### src/rtl/mitchell_product_accumulator.sv
// Vector accumulator for sign-magnitude Mitchell multiplier products.
// Sums one dot-product row in a wide two's-complement register and emits a
// saturated sign-magnitude result in the input format once the row closes.
module mitchell_product_accumulator #(
  parameter int unsigned BITSIZE = 16,
  parameter int unsigned FRAC    = 11,
  parameter int unsigned GUARD   = 8
) (
  input  logic               clk,
  input  logic               rst,
  input  logic [BITSIZE-1:0] in_data,
  input  logic               in_valid,
  input  logic               in_last,
  output logic               in_ready,
  output logic [BITSIZE-1:0] out_data,
  output logic               out_sat,
  output logic [GUARD:0]     out_count,
  output logic               out_valid,
  input  logic               out_ready
);

  localparam int unsigned W = BITSIZE + GUARD;
  // Count value just before the term that fills a full 2^GUARD vector.
  localparam logic [GUARD:0] LastCnt = {1'b0, {GUARD{1'b1}}};
  localparam logic [GUARD:0] CntOne  = 1;

  // The binary point only passes through; the format just has to be sane.
  if (FRAC > BITSIZE - 1) begin : g_frac_check
    $error("FRAC must not exceed BITSIZE-1");
  end

  typedef enum logic {StAcc, StHold} state_e;

  state_e               state_q, state_d;
  logic [W-1:0]         acc_q;
  logic [GUARD:0]       cnt_q;

  logic [W-1:0]         mag;
  logic [W-1:0]         term;
  logic [W-1:0]         sum;
  logic [W-1:0]         abs_sum;
  logic                 sum_sat;
  logic [BITSIZE-1:0]   sum_fmt;
  logic                 accept;
  logic                 close;

  assign in_ready  = (state_q == StAcc) & ~rst;
  assign out_valid = (state_q == StHold);
  assign accept    = in_valid & in_ready;
  assign close     = accept & (in_last | (cnt_q == LastCnt));

  // Term conversion, running sum and saturating sign-magnitude formatting.
  always_comb begin
    mag     = {{(GUARD + 1){1'b0}}, in_data[BITSIZE-2:0]};
    term    = in_data[BITSIZE-1] ? (~mag + 1'b1) : mag;
    sum     = acc_q + term;
    abs_sum = sum[W-1] ? (~sum + 1'b1) : sum;
    // Any set bit at or above the sign position means |s| exceeds the format.
    sum_sat = |abs_sum[W-1:BITSIZE-1];
    // A zero sum is non-negative, so it never carries a sign bit.
    sum_fmt = {sum[W-1], sum_sat ? {(BITSIZE - 1){1'b1}} : abs_sum[BITSIZE-2:0]};
  end

  // State register.
  always_ff @(posedge clk) begin
    if (rst) begin
      state_q <= StAcc;
    end else begin
      state_q <= state_d;
    end
  end

  // Next state: close a vector into HOLD, leave HOLD on the output handshake.
  always_comb begin
    state_d = state_q;
    unique case (state_q)
      StAcc:   if (close) state_d = StHold;
      StHold:  if (out_ready) state_d = StAcc;
      default: state_d = StAcc;
    endcase
  end

  // Accumulator, term counter and result registers.
  always_ff @(posedge clk) begin
    if (rst) begin
      acc_q     <= '0;
      cnt_q     <= '0;
      out_data  <= '0;
      out_sat   <= 1'b0;
      out_count <= '0;
    end else if (accept) begin
      if (close) begin
        out_data  <= sum_fmt;
        out_sat   <= sum_sat;
        out_count <= cnt_q + CntOne;
        acc_q     <= '0;
        cnt_q     <= '0;
      end else begin
        acc_q <= sum;
        cnt_q <= cnt_q + CntOne;
      end
    end
  end

endmodule

### config.mk
export PLATFORM = ihp-sg13g2
export DESIGN_NAME = mitchell_product_accumulator
export DESIGN_NICKNAME = d
export VERILOG_FILES = /design/src/rtl/mitchell_product_accumulator.sv
export SDC_FILE = /design/constraint.sdc
export NUM_CORES = 1
export LEC_CHECK = 0
export ABC_CLOCK_PERIOD_IN_PS = 6850
export BUFFER_PORTS_ARGS = -buffer_cell sg13g2_buf_2
export CAP_MARGIN = 0
export CORE_MARGIN = 20
export CORE_UTILIZATION = 65
export DETAILED_ROUTE_END_ITERATION = 16
export HOLD_SLACK_MARGIN = 0.05
export PLACE_DENSITY = 0.86
export SLEW_MARGIN = 30
export SYNTH_ARGS = -nofsm -noshare
export SYNTH_HDL_FRONTEND = slang
export SYNTH_SLANG_ARGS = --single-unit
### constraint.sdc
create_clock -name clk -period 6.85 [get_ports clk]
set_clock_uncertainty 0.15 [all_clocks]
set_input_delay 0.685 -clock clk [delete_from_list [all_inputs] [get_ports clk]]
set_output_delay 0.685 -clock clk [all_outputs]
set_load 0.01 [all_outputs]
==> results.ini, run 1 <==
[sta]
drv_slew = 0
setup_tns_ns = 0
layout_min_cycle_time_ns = 4.096
grt_setup_unrepaired = no
fmax_ghz = 0.2441
holdWs_ns = 0.1552
setup_slack_ns = 2.754
slew_headroom = 0.8215
drv_fanout = 1
finalHoldViolCount = 0
setup_viol = 0
period_share = 0.5980
tightest_slew_ns = 0.4476

[worst_setup_path]
crit_buf_inv = 7
crit_path_end_kind = register
cp_max_fo = 8
worst_setup_path_start_kind = primary input
worstPathArrival_ns = 4.13
required_ns = 6.89
cp_slowest_cell = a221oi_1
critPathTopFamily = compound AO/OA/AOI/OAI gates
critPathKind = primary input to register
cp_cell_sequence = buf_2 -> buf_1 -> buf_1 -> buf_1 -> buf_1 -> or2_1 -> o21ai_1 -> a221oi_1 -> and2_1 -> nand2_1 -> o21ai_1 -> a22oi_1 -> o21ai_1 -> a22oi_1 -> xnor2_1 -> buf_1 -> buf_1 -> mux2_1 -> a22oi_1 -> xnor2_1 -> a221oi_1
critPathMaxStageDelay_ns = 0.41
crit_top_cell = buf_1

[clock_network]
cts_buffers = 17
cts.sinks = 60
cts_tree = built
clk_latency_ns = 0.33
cts_max_level = 4
cts_max_path_buffers = 2
clkSlewWorstSetupHoldPaths_ns = 0.03
ctsResizeCount = 0
cts_setup_buffers = 0
hold_buffers = 0
cts-root-buf = buf_4

[place]
preCtsSetupSlack_ns = 2.503
dp_hpwl_mm = 17.64
port_buffers = 48
gp_congestion = 0.5371
placed_cells = 894

[floorplanning]
rows = 32
fp.dieW_um = 166.3
initial_utilization = 0.6819
die-area_mm2 = 0.02766
core-area_mm2 = 0.01521
well_tap_count = 0
io_pins = 49
die_height_um = 166.3

[grt]
antenna_found_initial = 0
overflow = 0
grt_pass1_vias = 5624
grt_usage = 0.1070
grt_max_degree = 17
grt_pass1_wl_mm = 35.68

[power]
switching_share = 0.2393
power_frac_seq = 0.510
p_int_mw = 0.7383
p_leak_nw = 300.1
ir_drop_v = 0.009411
powerDensity_mw_per_mm2 = 85.87
p_switching_mw = 0.2323
comb_power_share = 0.198
clock_power_share = 0.292

[synthesis]
syn_area_mm2 = 0.01037
postSynthCellCount = 818
synth_warnings = 1
syn_area_per_cell_um2 = 12.68
ys_seq_elements = 60
yosysUniqueCellTypes = 35
seq_area_frac_synth = 0.2834

[outcome]
violations = fanout limit
status = complete, but fails checks

[route]
vias_per_cell = 6.796
antenna_left = 0
wl_metal2_mm = 11.47
dr.pass1.iters = 6
routed-wl-metal3_mm = 8.988
wl_metal4_mm = 1.781
first_iter_violations = 674
drt-total-wl_mm = 22.25
wl_per_cell_um = 24.32
drc = 0
dr_total_vias = 6218

[finish]
layout-drive-gt1-share = 0.08087
seqCellArea_mm2 = 0.002939
layout.cells.non_filler = 915
syn_to_final_growth_pct = 9.008
multi_input_area_mm2 = 0.006494
fill_cells = 732
fin_nets = 934
antenna_cells = 0

[run]
max_cap_viol_count = 0

[hold_path]
hp-class = register to register

per-layer routing:
metal   share of wire  GRT usage
Metal2           0.52     0.2943
Metal3           0.40     0.1481
Metal4          0.080   0.003722
Metal5        0.00054          0
kinds of logic (layout without fill, tap and decap cells):
group | after synthesis | count (layout) | synth area share
simple gates | 365 | 365 | 0.3224
buf+inv | 121 | 159 | 0.08992
compound gates | 197 | 197 | 0.1968
other cells | 1 | 60 | 0.0006998
mux | 9 | 9 | 0.01575
xor+xnor | 65 | 65 | 0.09097
flops | 60 | 60 | 0.2834
per-stage QoR:
stage / utilization / total power, mW / cell area, um^2
2_1_floorplan: - / 0.6439 / 10800
3_3_place_gp: 0.7161 / 0.6763 / 10890
3_5_place_dp: 0.7161 / 0.6858 / 10890
4_1_cts: 0.7433 / 0.9706 / 11310
5_1_grt: 0.7433 / 1.008 / 11310
6_report: 0.7433 / 0.9710 / 11310
layout make-up:
type,count,share of cell area
Timing Repair Buffer,103,0.07381
Multi-Input combinational cell,636,0.5743
Sequential cell,60,0.2599
Tie cell,60,0.03851
Inverter,35,0.01685
Clock buffer,17,0.03466
Clock inverter,4,0.001926
synth_stat cells:
master    count  area (um^2)
mux2_1        9        163.3
buf_8         5        117.9
a21oi_1      51        462.7
and4_1        6        87.09
nand3_1      25        226.8
nand2b_1     21        190.5
nand4_1      14        152.4
or4_1         9        130.6
xor2_1       20        290.3
a221oi_1     25        362.9
nor2b_1      24        217.7
inv_1        35        190.5
nor4_1       16        174.2
nor2_1      105        762.0
o21ai_1      66        598.8
xnor2_1      45        653.2
and3_1        9        114.3
nand2_1      51        370.1
tiehi         1        7.258
and2_1       18        163.3
or3_1        17        215.9
buf_1        70        508.0
nand2b_2      2        29.03
buf_2         8        72.58
buf_4         3        43.55
nor3_1       18        163.3
a21o_1        9        114.3
nor4_2        2        43.55
a21oi_2       1        14.52
a22oi_1      45        488.2
nand2_2       1        10.89
nand3b_1      7        88.91
nor3_2        3        48.99
or2_1        17        154.2
dfrbpq_1     60         2939
power by group through the flow:
stage                     combinational [mW]  clock (mW)  sequential, mW
after floorplan                        0.147           0           0.497
after global placement                 0.177           0           0.499
after detailed placement               0.186           0           0.500
after CTS                              0.187       0.288           0.495
after global routing                   0.210       0.302           0.496
final                                  0.192       0.284           0.495
placed cells by master, fill, tap and decap left out, drive strengths merged:
cell | Yosys | final
o21ai | 66 | 66
nor2b | 24 | 24
a21o | 9 | 9
and3 | 9 | 9
xor2 | 20 | 20
nand2b | 23 | 23
or2 | 17 | 17
buf | 86 | 120
a221oi | 25 | 25
nand4 | 14 | 14
a22oi | 45 | 45
nor4 | 18 | 18
dfrbpq | 60 | 60
nand2 | 52 | 52
and2 | 18 | 18
nand3 | 25 | 25
inv | 35 | 39
nand3b | 7 | 7
a21oi | 52 | 52
nor3 | 21 | 21
and4 | 6 | 6
or3 | 17 | 17
mux2 | 9 | 9
nor2 | 105 | 105
xnor2 | 45 | 45
tiehi | 1 | 60
or4 | 9 | 9
worst paths after layout:
path                             startpoint                         to  slack (ns)  cells after the start
setup reg to reg      acc_q[0]$_SDFFE_PP0P_   out_data[1]$_SDFFE_PP0P_        3.25                     17
hold reg to reg   out_count[1]$_SDFFE_PP0P_  out_count[1]$_SDFFE_PP0P_        0.16                      2
hold / removal    out_count[1]$_SDFFE_PP0P_  out_count[1]$_SDFFE_PP0P_        0.16                      2
setup / recovery                in_data[15]   out_data[1]$_SDFFE_PP0P_        2.75                     21
tightest hold or removal path, stage by stage, from the launching register on:
cell      delay [ns]
dfrbpq_1        0.18
a21oi_1         0.07
nor2_1          0.03
state kept, by name, summed over array words and instances (netlist names):
| name | flops |
|---|---|
| acc_q | 24 |
| cnt_q | 9 |
| out_count | 9 |
| out_data | 16 |
| out_sat | 1 |
| out_valid | 1 |
Power figures use the tool's default switching activity.
==> inputs of run 2 (changes only) <==
--- a/config.mk
+++ b/config.mk
@@ -5,14 +5,14 @@
 export SDC_FILE = /design/constraint.sdc
 export NUM_CORES = 1
 export LEC_CHECK = 0
-export ABC_CLOCK_PERIOD_IN_PS = 6850
+export ABC_CLOCK_PERIOD_IN_PS = 4180
 export BUFFER_PORTS_ARGS = -buffer_cell sg13g2_buf_2
 export CAP_MARGIN = 0
 export CORE_MARGIN = 20
-export CORE_UTILIZATION = 65
+export CORE_UTILIZATION = 62
 export DETAILED_ROUTE_END_ITERATION = 16
 export HOLD_SLACK_MARGIN = 0.05
-export PLACE_DENSITY = 0.86
+export PLACE_DENSITY = 0.83
 export SLEW_MARGIN = 30
 export SYNTH_ARGS = -nofsm -noshare
 export SYNTH_HDL_FRONTEND = slang
==> constraint.sdc (replaced) <==
create_clock -name clk -period 4.18 [get_ports clk]
set_clock_uncertainty 0.15 [all_clocks]
set_input_delay 0.418 -clock clk [delete_from_list [all_inputs] [get_ports clk]]
set_output_delay 0.418 -clock clk [all_outputs]
set_load 0.01 [all_outputs]
==> run 2 against run 1 <==
Effect of this change: the run still ends with fanout limit unresolved; die area up 3.7%; count of clock-buffer cells in the layout unchanged; clock power up 63%; via count down 3.3%; wire length down 2.8%; sequential cell count unchanged; global-route usage down 0.33 points; worst setup slack worse by 2.1 ns; sequential share of layout area about the same; first-iteration DRC count down 31%; critical path type unchanged; largest power group unchanged; highest routed layer unchanged.
==> results.ini, run 2 (synthesis results as in run 1) <==
[outcome]
status = complete, but fails checks
violations = fanout limit

[worst_setup_path]
cp_cell_sequence = buf_2 -> or4_1 -> buf_1 -> buf_1 -> nor4_1 -> a221oi_1 -> a21oi_1 -> nor2_1 -> nor3_1 -> a22oi_1 -> o21ai_1 -> a22oi_1 -> xnor2_1 -> buf_1 -> mux2_1 -> a22oi_1 -> xnor2_1 -> a221oi_1
timing.rr.start = acc_q[0]$_SDFFE_PP0P_
required_ns = 4.22  ; -2.67 ns
critPathMaxStageDelay_ns = 0.32  ; -0.09 ns
worst_setup_path_start_kind = primary input
worstPathArrival_ns = 3.53  ; -0.60 ns
crit_path_end_kind = register
critPathTopFamily = compound AO/OA/AOI/OAI gates
cp_max_fo = 8  ; unchanged
crit_start = in_data[2]
cp_slowest_cell = or4_1
critPathKind = primary input to register
crit_buf_inv = 4  ; -3

[clock_network]
cts_setup_buffers = 0  ; unchanged
cts.sinks = 60  ; unchanged
ctsResizeCount = 0  ; unchanged
cts_tree = built
cts-root-buf = buf_4
hold_buffers = 0  ; unchanged
cts_buffers = 17  ; unchanged
cts_max_level = 4  ; unchanged
clk_latency_ns = 0.33  ; about the same
cts_max_path_buffers = 2  ; unchanged
clkSlewWorstSetupHoldPaths_ns = 0.03  ; about the same

[hold_path]
hp-start = rst
hp-class = primary input to register

[floorplanning]
io_pins = 49  ; unchanged
fp.dieW_um = 169.3  ; +1.8%
die-area_mm2 = 0.02868  ; +3.7%
rows = 33  ; +3.1%
core-area_mm2 = 0.01611  ; +5.9%
initial_utilization = 0.6440  ; -0.03787
die_height_um = 169.3  ; +1.8%
well_tap_count = 0  ; unchanged

[finish]
fin_nets = 935  ; +0.11%
utilization = 0.7026  ; -0.04072
largest_register_ff_count = 24  ; unchanged
fill_cells = 820  ; +12%
regMostFlops = acc_q
layout_commonest_cell = nor2_1
layout-drive-gt1-share = 0.08188  ; +0.001003
layout.cells.non_filler = 916  ; +0.11%
reg.largest.list = acc_q: 24 flops, out_data: 16 flops
final_cell_mix = nor2_1, o21ai_1, dfrbpq_1, tiehi, buf_1
syn_to_final_growth_pct = 9.096  ; about the same
antenna_cells = 0  ; unchanged

[grt]
grt_usage = 0.1037  ; -0.003306
antenna_found_initial = 0  ; unchanged
grt_max_degree = 17  ; unchanged
grt_pass1_vias = 5572  ; -0.92%
grt_pass1_wl_mm = 34.96  ; -2.0%
overflow = 0  ; unchanged

[route]
dr.pass1.iters = 4  ; -2
dr_total_vias = 6011  ; -3.3%
antenna_left = 0  ; unchanged
first_iter_violations = 465  ; -31%
drt-total-wl_mm = 21.62  ; -2.8%
wl_per_cell_um = 23.60  ; -2.9%
vias_per_cell = 6.562  ; -3.4%
drc = 0  ; unchanged

[sta]
grt_setup_unrepaired = no
setup_tns_ns = 0  ; unchanged
fmax_ghz = 0.2866
drv_slew = 0  ; unchanged
tightest_slew_ns = 0.4340  ; -0.01356 ns
period_share = 0.8347
layout_min_cycle_time_ns = 3.489
finalHoldViolCount = 0  ; unchanged
holdWs_ns = 0.1119  ; -0.04330 ns
drv_fanout = 1  ; unchanged
setup_viol = 0  ; unchanged
slew_headroom = 0.8269  ; +0.005408

[place]
gp_congestion = 0.5089  ; -5.3%
dp_hpwl_mm = 17.07  ; -3.2%
placed_cells = 895  ; +0.11%
port_buffers = 48  ; unchanged

[power]
p_leak_nw = 348.6  ; +16%
p_total_mw = 1.584  ; +63%
ir_drop_v = 0.007903  ; -16%
powerDensity_mw_per_mm2 = 140.0  ; +63%

[run]
max_cap_viol_count = 0  ; unchanged

==> run 2: cell types whose count changed in the layout (fill, tap and decap cells not counted), sizes merged <==
cell and change:
buf +1
==> run 2: final cells by class <==
cell class,instances,area (um^2),share of cell area
Clock buffer,17,391.9,0.03463
Clock inverter,4,21.77,0.001924
Inverter,35,190.5,0.01684
Multi-Input combinational cell,636,6494,0.5738
Sequential cell,60,2939,0.2597
Tie cell,60,435.5,0.03848
Timing Repair Buffer,104,843.7,0.07456
==> run 2: final timing paths <==
check | to | slack, ns | cells past startpoint
worst max-delay path | out_data[1]$_SDFFE_PP0P_ | 0.69 | 18
worst min-delay path | out_valid$_SDFF_PP0_ | 0.11 | 2
worst max register to register | out_data[0]$_SDFFE_PP0P_ | 0.80 | 15
worst min register to register | out_count[5]$_SDFFE_PP0P_ | 0.15 | 2
==> run 2: power by group <==
group | internal, mW | switching [mW]
sequential | 0.800 | 0.0124
clock | 0.291 | 0.171
combinational | 0.119 | 0.190
total | 1.21 | 0.374
==> run 2: metal layers <==
metal	global-route usage	wire length [um]	vias up
Metal1	-	-	3016
Metal2	0.2878	11680	2699
Metal3	0.1424	8473	294
Metal4	0.003210	1463	2
Metal5	0	7	-
==> run 2: metrics by stage <==
stage | cell area (um^2) | worst slack [ns]
after floorplan | 10800 | 1.085
after global routing | 11320 | 0.4302
final | 11320 | 0.6911
after detailed placement | 10900 | 0.4323
after global placement | 10900 | 0.6163
after CTS | 11320 | 0.7574
==> inputs of run 3 (changes only) <==
--- a/config.mk
+++ b/config.mk
@@ -5,14 +5,14 @@
 export SDC_FILE = /design/constraint.sdc
 export NUM_CORES = 1
 export LEC_CHECK = 0
-export ABC_CLOCK_PERIOD_IN_PS = 4180
+export ABC_CLOCK_PERIOD_IN_PS = 3200
 export BUFFER_PORTS_ARGS = -buffer_cell sg13g2_buf_2
 export CAP_MARGIN = 0
 export CORE_MARGIN = 20
-export CORE_UTILIZATION = 62
+export CORE_UTILIZATION = 56
 export DETAILED_ROUTE_END_ITERATION = 16
 export HOLD_SLACK_MARGIN = 0.05
-export PLACE_DENSITY = 0.83
+export PLACE_DENSITY = 0.79
 export SLEW_MARGIN = 30
 export SYNTH_ARGS = -nofsm -noshare
 export SYNTH_HDL_FRONTEND = slang
==> constraint.sdc (replaced) <==
create_clock -name clk -period 3.2 [get_ports clk]
set_clock_uncertainty 0.15 [all_clocks]
set_input_delay 0.32 -clock clk [delete_from_list [all_inputs] [get_ports clk]]
set_output_delay 0.32 -clock clk [all_outputs]
set_load 0.01 [all_outputs]
==> run 3 against run 2 <==
Effect of this change: the flow still finishes with violations (fanout limit); utilization down 4.1 points; critical endpoint is now out_data[14]$_SDFFE_PP0P_; count of clock-buffer cells in the layout unchanged; worst setup slack worse by 0.49 ns; critical path type unchanged; via count up 4.6%.
==> results.ini, run 3 (synthesis results as in run 1) <==
[floorplanning]
core-area_mm2 = 0.01797  ; +12%
die_height_um = 176.1  ; +4.0%
io_pins = 49  ; unchanged
fp.dieW_um = 176.1  ; +4.0%
rows = 35  ; +6.1%
initial_utilization = 0.5772  ; -0.06684
die-area_mm2 = 0.03101  ; +8.1%
well_tap_count = 0  ; unchanged

[clock_network]
cts_buffers = 17  ; unchanged
cts_max_path_buffers = 2  ; unchanged
clk_latency_ns = 0.34  ; about the same
cts-root-buf = buf_4
clkSlewWorstSetupHoldPaths_ns = 0.03  ; about the same
cts_max_level = 4  ; unchanged
cts_tree = built
cts.sinks = 60  ; unchanged

[grt]
overflow = 0  ; unchanged
grt_pass1_wl_mm = 36.31  ; +3.8%
grt_max_degree = 17  ; unchanged
grt_pass1_vias = 5919  ; +6.2%
antenna_found_initial = 0  ; unchanged
grt_usage = 0.09824  ; -0.005480

[worst_setup_path]
r2r_end = out_data[14]$_SDFFE_PP0P_
cp_cell_sequence = buf_2 -> buf_2 -> or3_1 -> a221oi_1 -> nor2_1 -> a21oi_1 -> a22oi_1 -> buf_1 -> o21ai_1 -> a221oi_1 -> buf_2 -> nor4_2 -> a22oi_1 -> xnor2_1 -> buf_8 -> buf_4 -> buf_2 -> buf_1 -> o21ai_1 -> xnor2_1 -> a221oi_1
required_ns = 3.23  ; -0.99 ns
critPathCapture = out_data[14]$_SDFFE_PP0P_
critPathTopFamily = compound AO/OA/AOI/OAI gates
rrSetupSlack_ns = 0.23  ; -0.57 ns
cp_slowest_cell = a221oi_1
critPathKind = primary input to register
worst_setup_path_start_kind = primary input
reg2reg_depth = 19  ; +4
worstPathArrival_ns = 3.03  ; -0.50 ns
crit_start = in_data[1]
crit_path_end_kind = register
crit_buf_inv = 8  ; +4
cp_max_fo = 8  ; unchanged
crit_top_cell = buf_2
timing.rr.start = acc_q[1]$_SDFFE_PP0P_
path_depth = 21  ; +3
critPathMaxStageDelay_ns = 0.22  ; -0.10 ns

[power]
ir_drop_v = 0.005423  ; -31%
comb_power_share = 0.210  ; +0.014
power_frac_seq = 0.504  ; -0.009
powerDensity_mw_per_mm2 = 177.1  ; +27%
p_total_mw = 2.105  ; +33%
p_int_mw = 1.607  ; +33%
clock_power_share = 0.285  ; -0.007
p_leak_nw = 434.4  ; +25%
switching_share = 0.2362  ; about the same
p_switching_mw = 0.4970  ; +33%

[sta]
layout_min_cycle_time_ns = 3.001
tightest_slew_ns = 0.3966  ; -0.03740 ns
drv_slew = 0  ; unchanged
slew_headroom = 0.8418  ; +0.01492
period_share = 0.9377
setup_viol = 0  ; unchanged
setup_tns_ns = 0  ; unchanged
drv_fanout = 1  ; unchanged
holdWs_ns = 0.1480  ; +0.03611 ns
fmax_ghz = 0.3333
finalHoldViolCount = 0  ; unchanged

[finish]
fin_nets = 996  ; +6.5%
final_cell_mix = nor2_1, buf_1, o21ai_1
antenna_cells = 0  ; unchanged
layout_commonest_cell = nor2_1
reg.largest.list = acc_q: 24 flops, out_data: 16 flops
layout-drive-gt1-share = 0.09314  ; +0.01126
regMostFlops = acc_q
largest_register_ff_count = 24  ; unchanged
syn_to_final_growth_pct = 14.55
finish.instance_area_mm2 = 0.01188  ; +5.0%
layout.cells.non_filler = 977  ; +6.7%

[place]
gp_congestion = 0.5416  ; +6.4%
dp_hpwl_mm = 17.78  ; +4.1%
port_buffers = 48  ; unchanged
place_area_mm2 = 0.01133  ; +3.9%
placed_cells = 944  ; +5.5%

[route]
drt-total-wl_mm = 22.21  ; +2.7%
wl_metal2_mm = 11.83  ; +1.3%
drc = 0  ; unchanged
first_iter_violations = 483  ; +3.9%
routed-wl-metal3_mm = 8.932  ; +5.4%
wl_metal4_mm = 1.445  ; -1.2%
antenna_left = 0  ; unchanged
dr_total_vias = 6290  ; +4.6%
wl_per_cell_um = 22.73  ; -3.7%
vias_per_cell = 6.438  ; -1.9%
dr.pass1.iters = 5  ; +1

[hold_path]
hp-class = register to register

[run]
max_cap_viol_count = 0  ; unchanged

[outcome]
status = complete, but fails checks
violations = fanout limit

run 3: cell types whose count changed in the layout (fill, tap and decap cells not counted):
cell           change
nor4_1             -2
buf_4              +1
dlygate4sd3_1      +3
nor4_2             +2
buf_1             +45
dfrbpq_2           +1
dfrbpq_1           -1
buf_8              +3
buf_2              +9
run 3: power groups by stage:
stage               logic (mW)  registers (mW)  clock network [mW]
floorplan                0.315            1.06                   0
global placement         0.409            1.07                   0
detailed placement       0.426            1.07                   0
CTS                      0.430            1.06               0.609
global route             0.486            1.06               0.641
finish                   0.442            1.06               0.601
run 3: worst min-delay path by stage:
| stage | from | endpoint | slack (ns) | depth (start not counted) |
|---|---|---|---|---|
| after floorplan | cnt_q[8]$_SDFFE_PP0P_ | cnt_q[8]$_SDFFE_PP0P_ | 0.13 | 2 |
| final | out_data[15]$_SDFFE_PP0P_ | out_data[15]$_SDFFE_PP0P_ | 0.15 | 2 |
| after global routing | out_data[15]$_SDFFE_PP0P_ | out_data[15]$_SDFFE_PP0P_ | 0.16 | 2 |
| after CTS | in_last | cnt_q[8]$_SDFFE_PP0P_ | 0.07 | 3 |
| after global placement | cnt_q[8]$_SDFFE_PP0P_ | cnt_q[8]$_SDFFE_PP0P_ | 0.14 | 2 |
| after detailed placement | out_data[15]$_SDFFE_PP0P_ | out_data[15]$_SDFFE_PP0P_ | 0.14 | 2 |
run 3: through the flow:
stage / utilization / setup WS (ns)
final: 0.6612 / 0.1993
after global routing: 0.6612 / -0.03232
after CTS: 0.6550 / 0.02923
after detailed placement: 0.6302 / -0.2739
after global placement: 0.6298 / 0.04385
after floorplan: - / 0.2033
run 3: cell type report:
cell class | instances | area (um^2)
flip-flops and latches | 60 | 2941
tie cells | 60 | 435.5
clock buffers | 17 | 391.9
fillers | 953 | 6089
inverters | 35 | 190.5
repair buffers | 165 | 1386
multi-input cells | 636 | 6516
clock inverters | 4 | 21.77
run 3: repair_timing:
item                                   in CTS  in global routing
hold buffers                                2                  1
setup endpoints to repair                   0                 14
endpoints found under the hold margin       2                  1
gates resized for setup                     0                  5
setup buffers                               0                  9
run 3: layer usage:
metal,GRT usage,up-vias,share of wire
Metal5,0,-,0.00036
Metal4,0.004254,4,0.065
Metal3,0.1388,316,0.40
Metal2,0.2660,2827,0.53
Metal1,-,3143,-
run 3: tightest hold or removal path, stage by stage, from the launching register on:
cell and delay [ns]:
dfrbpq_1 0.17, nand2_1 0.04, a21oi_1 0.05
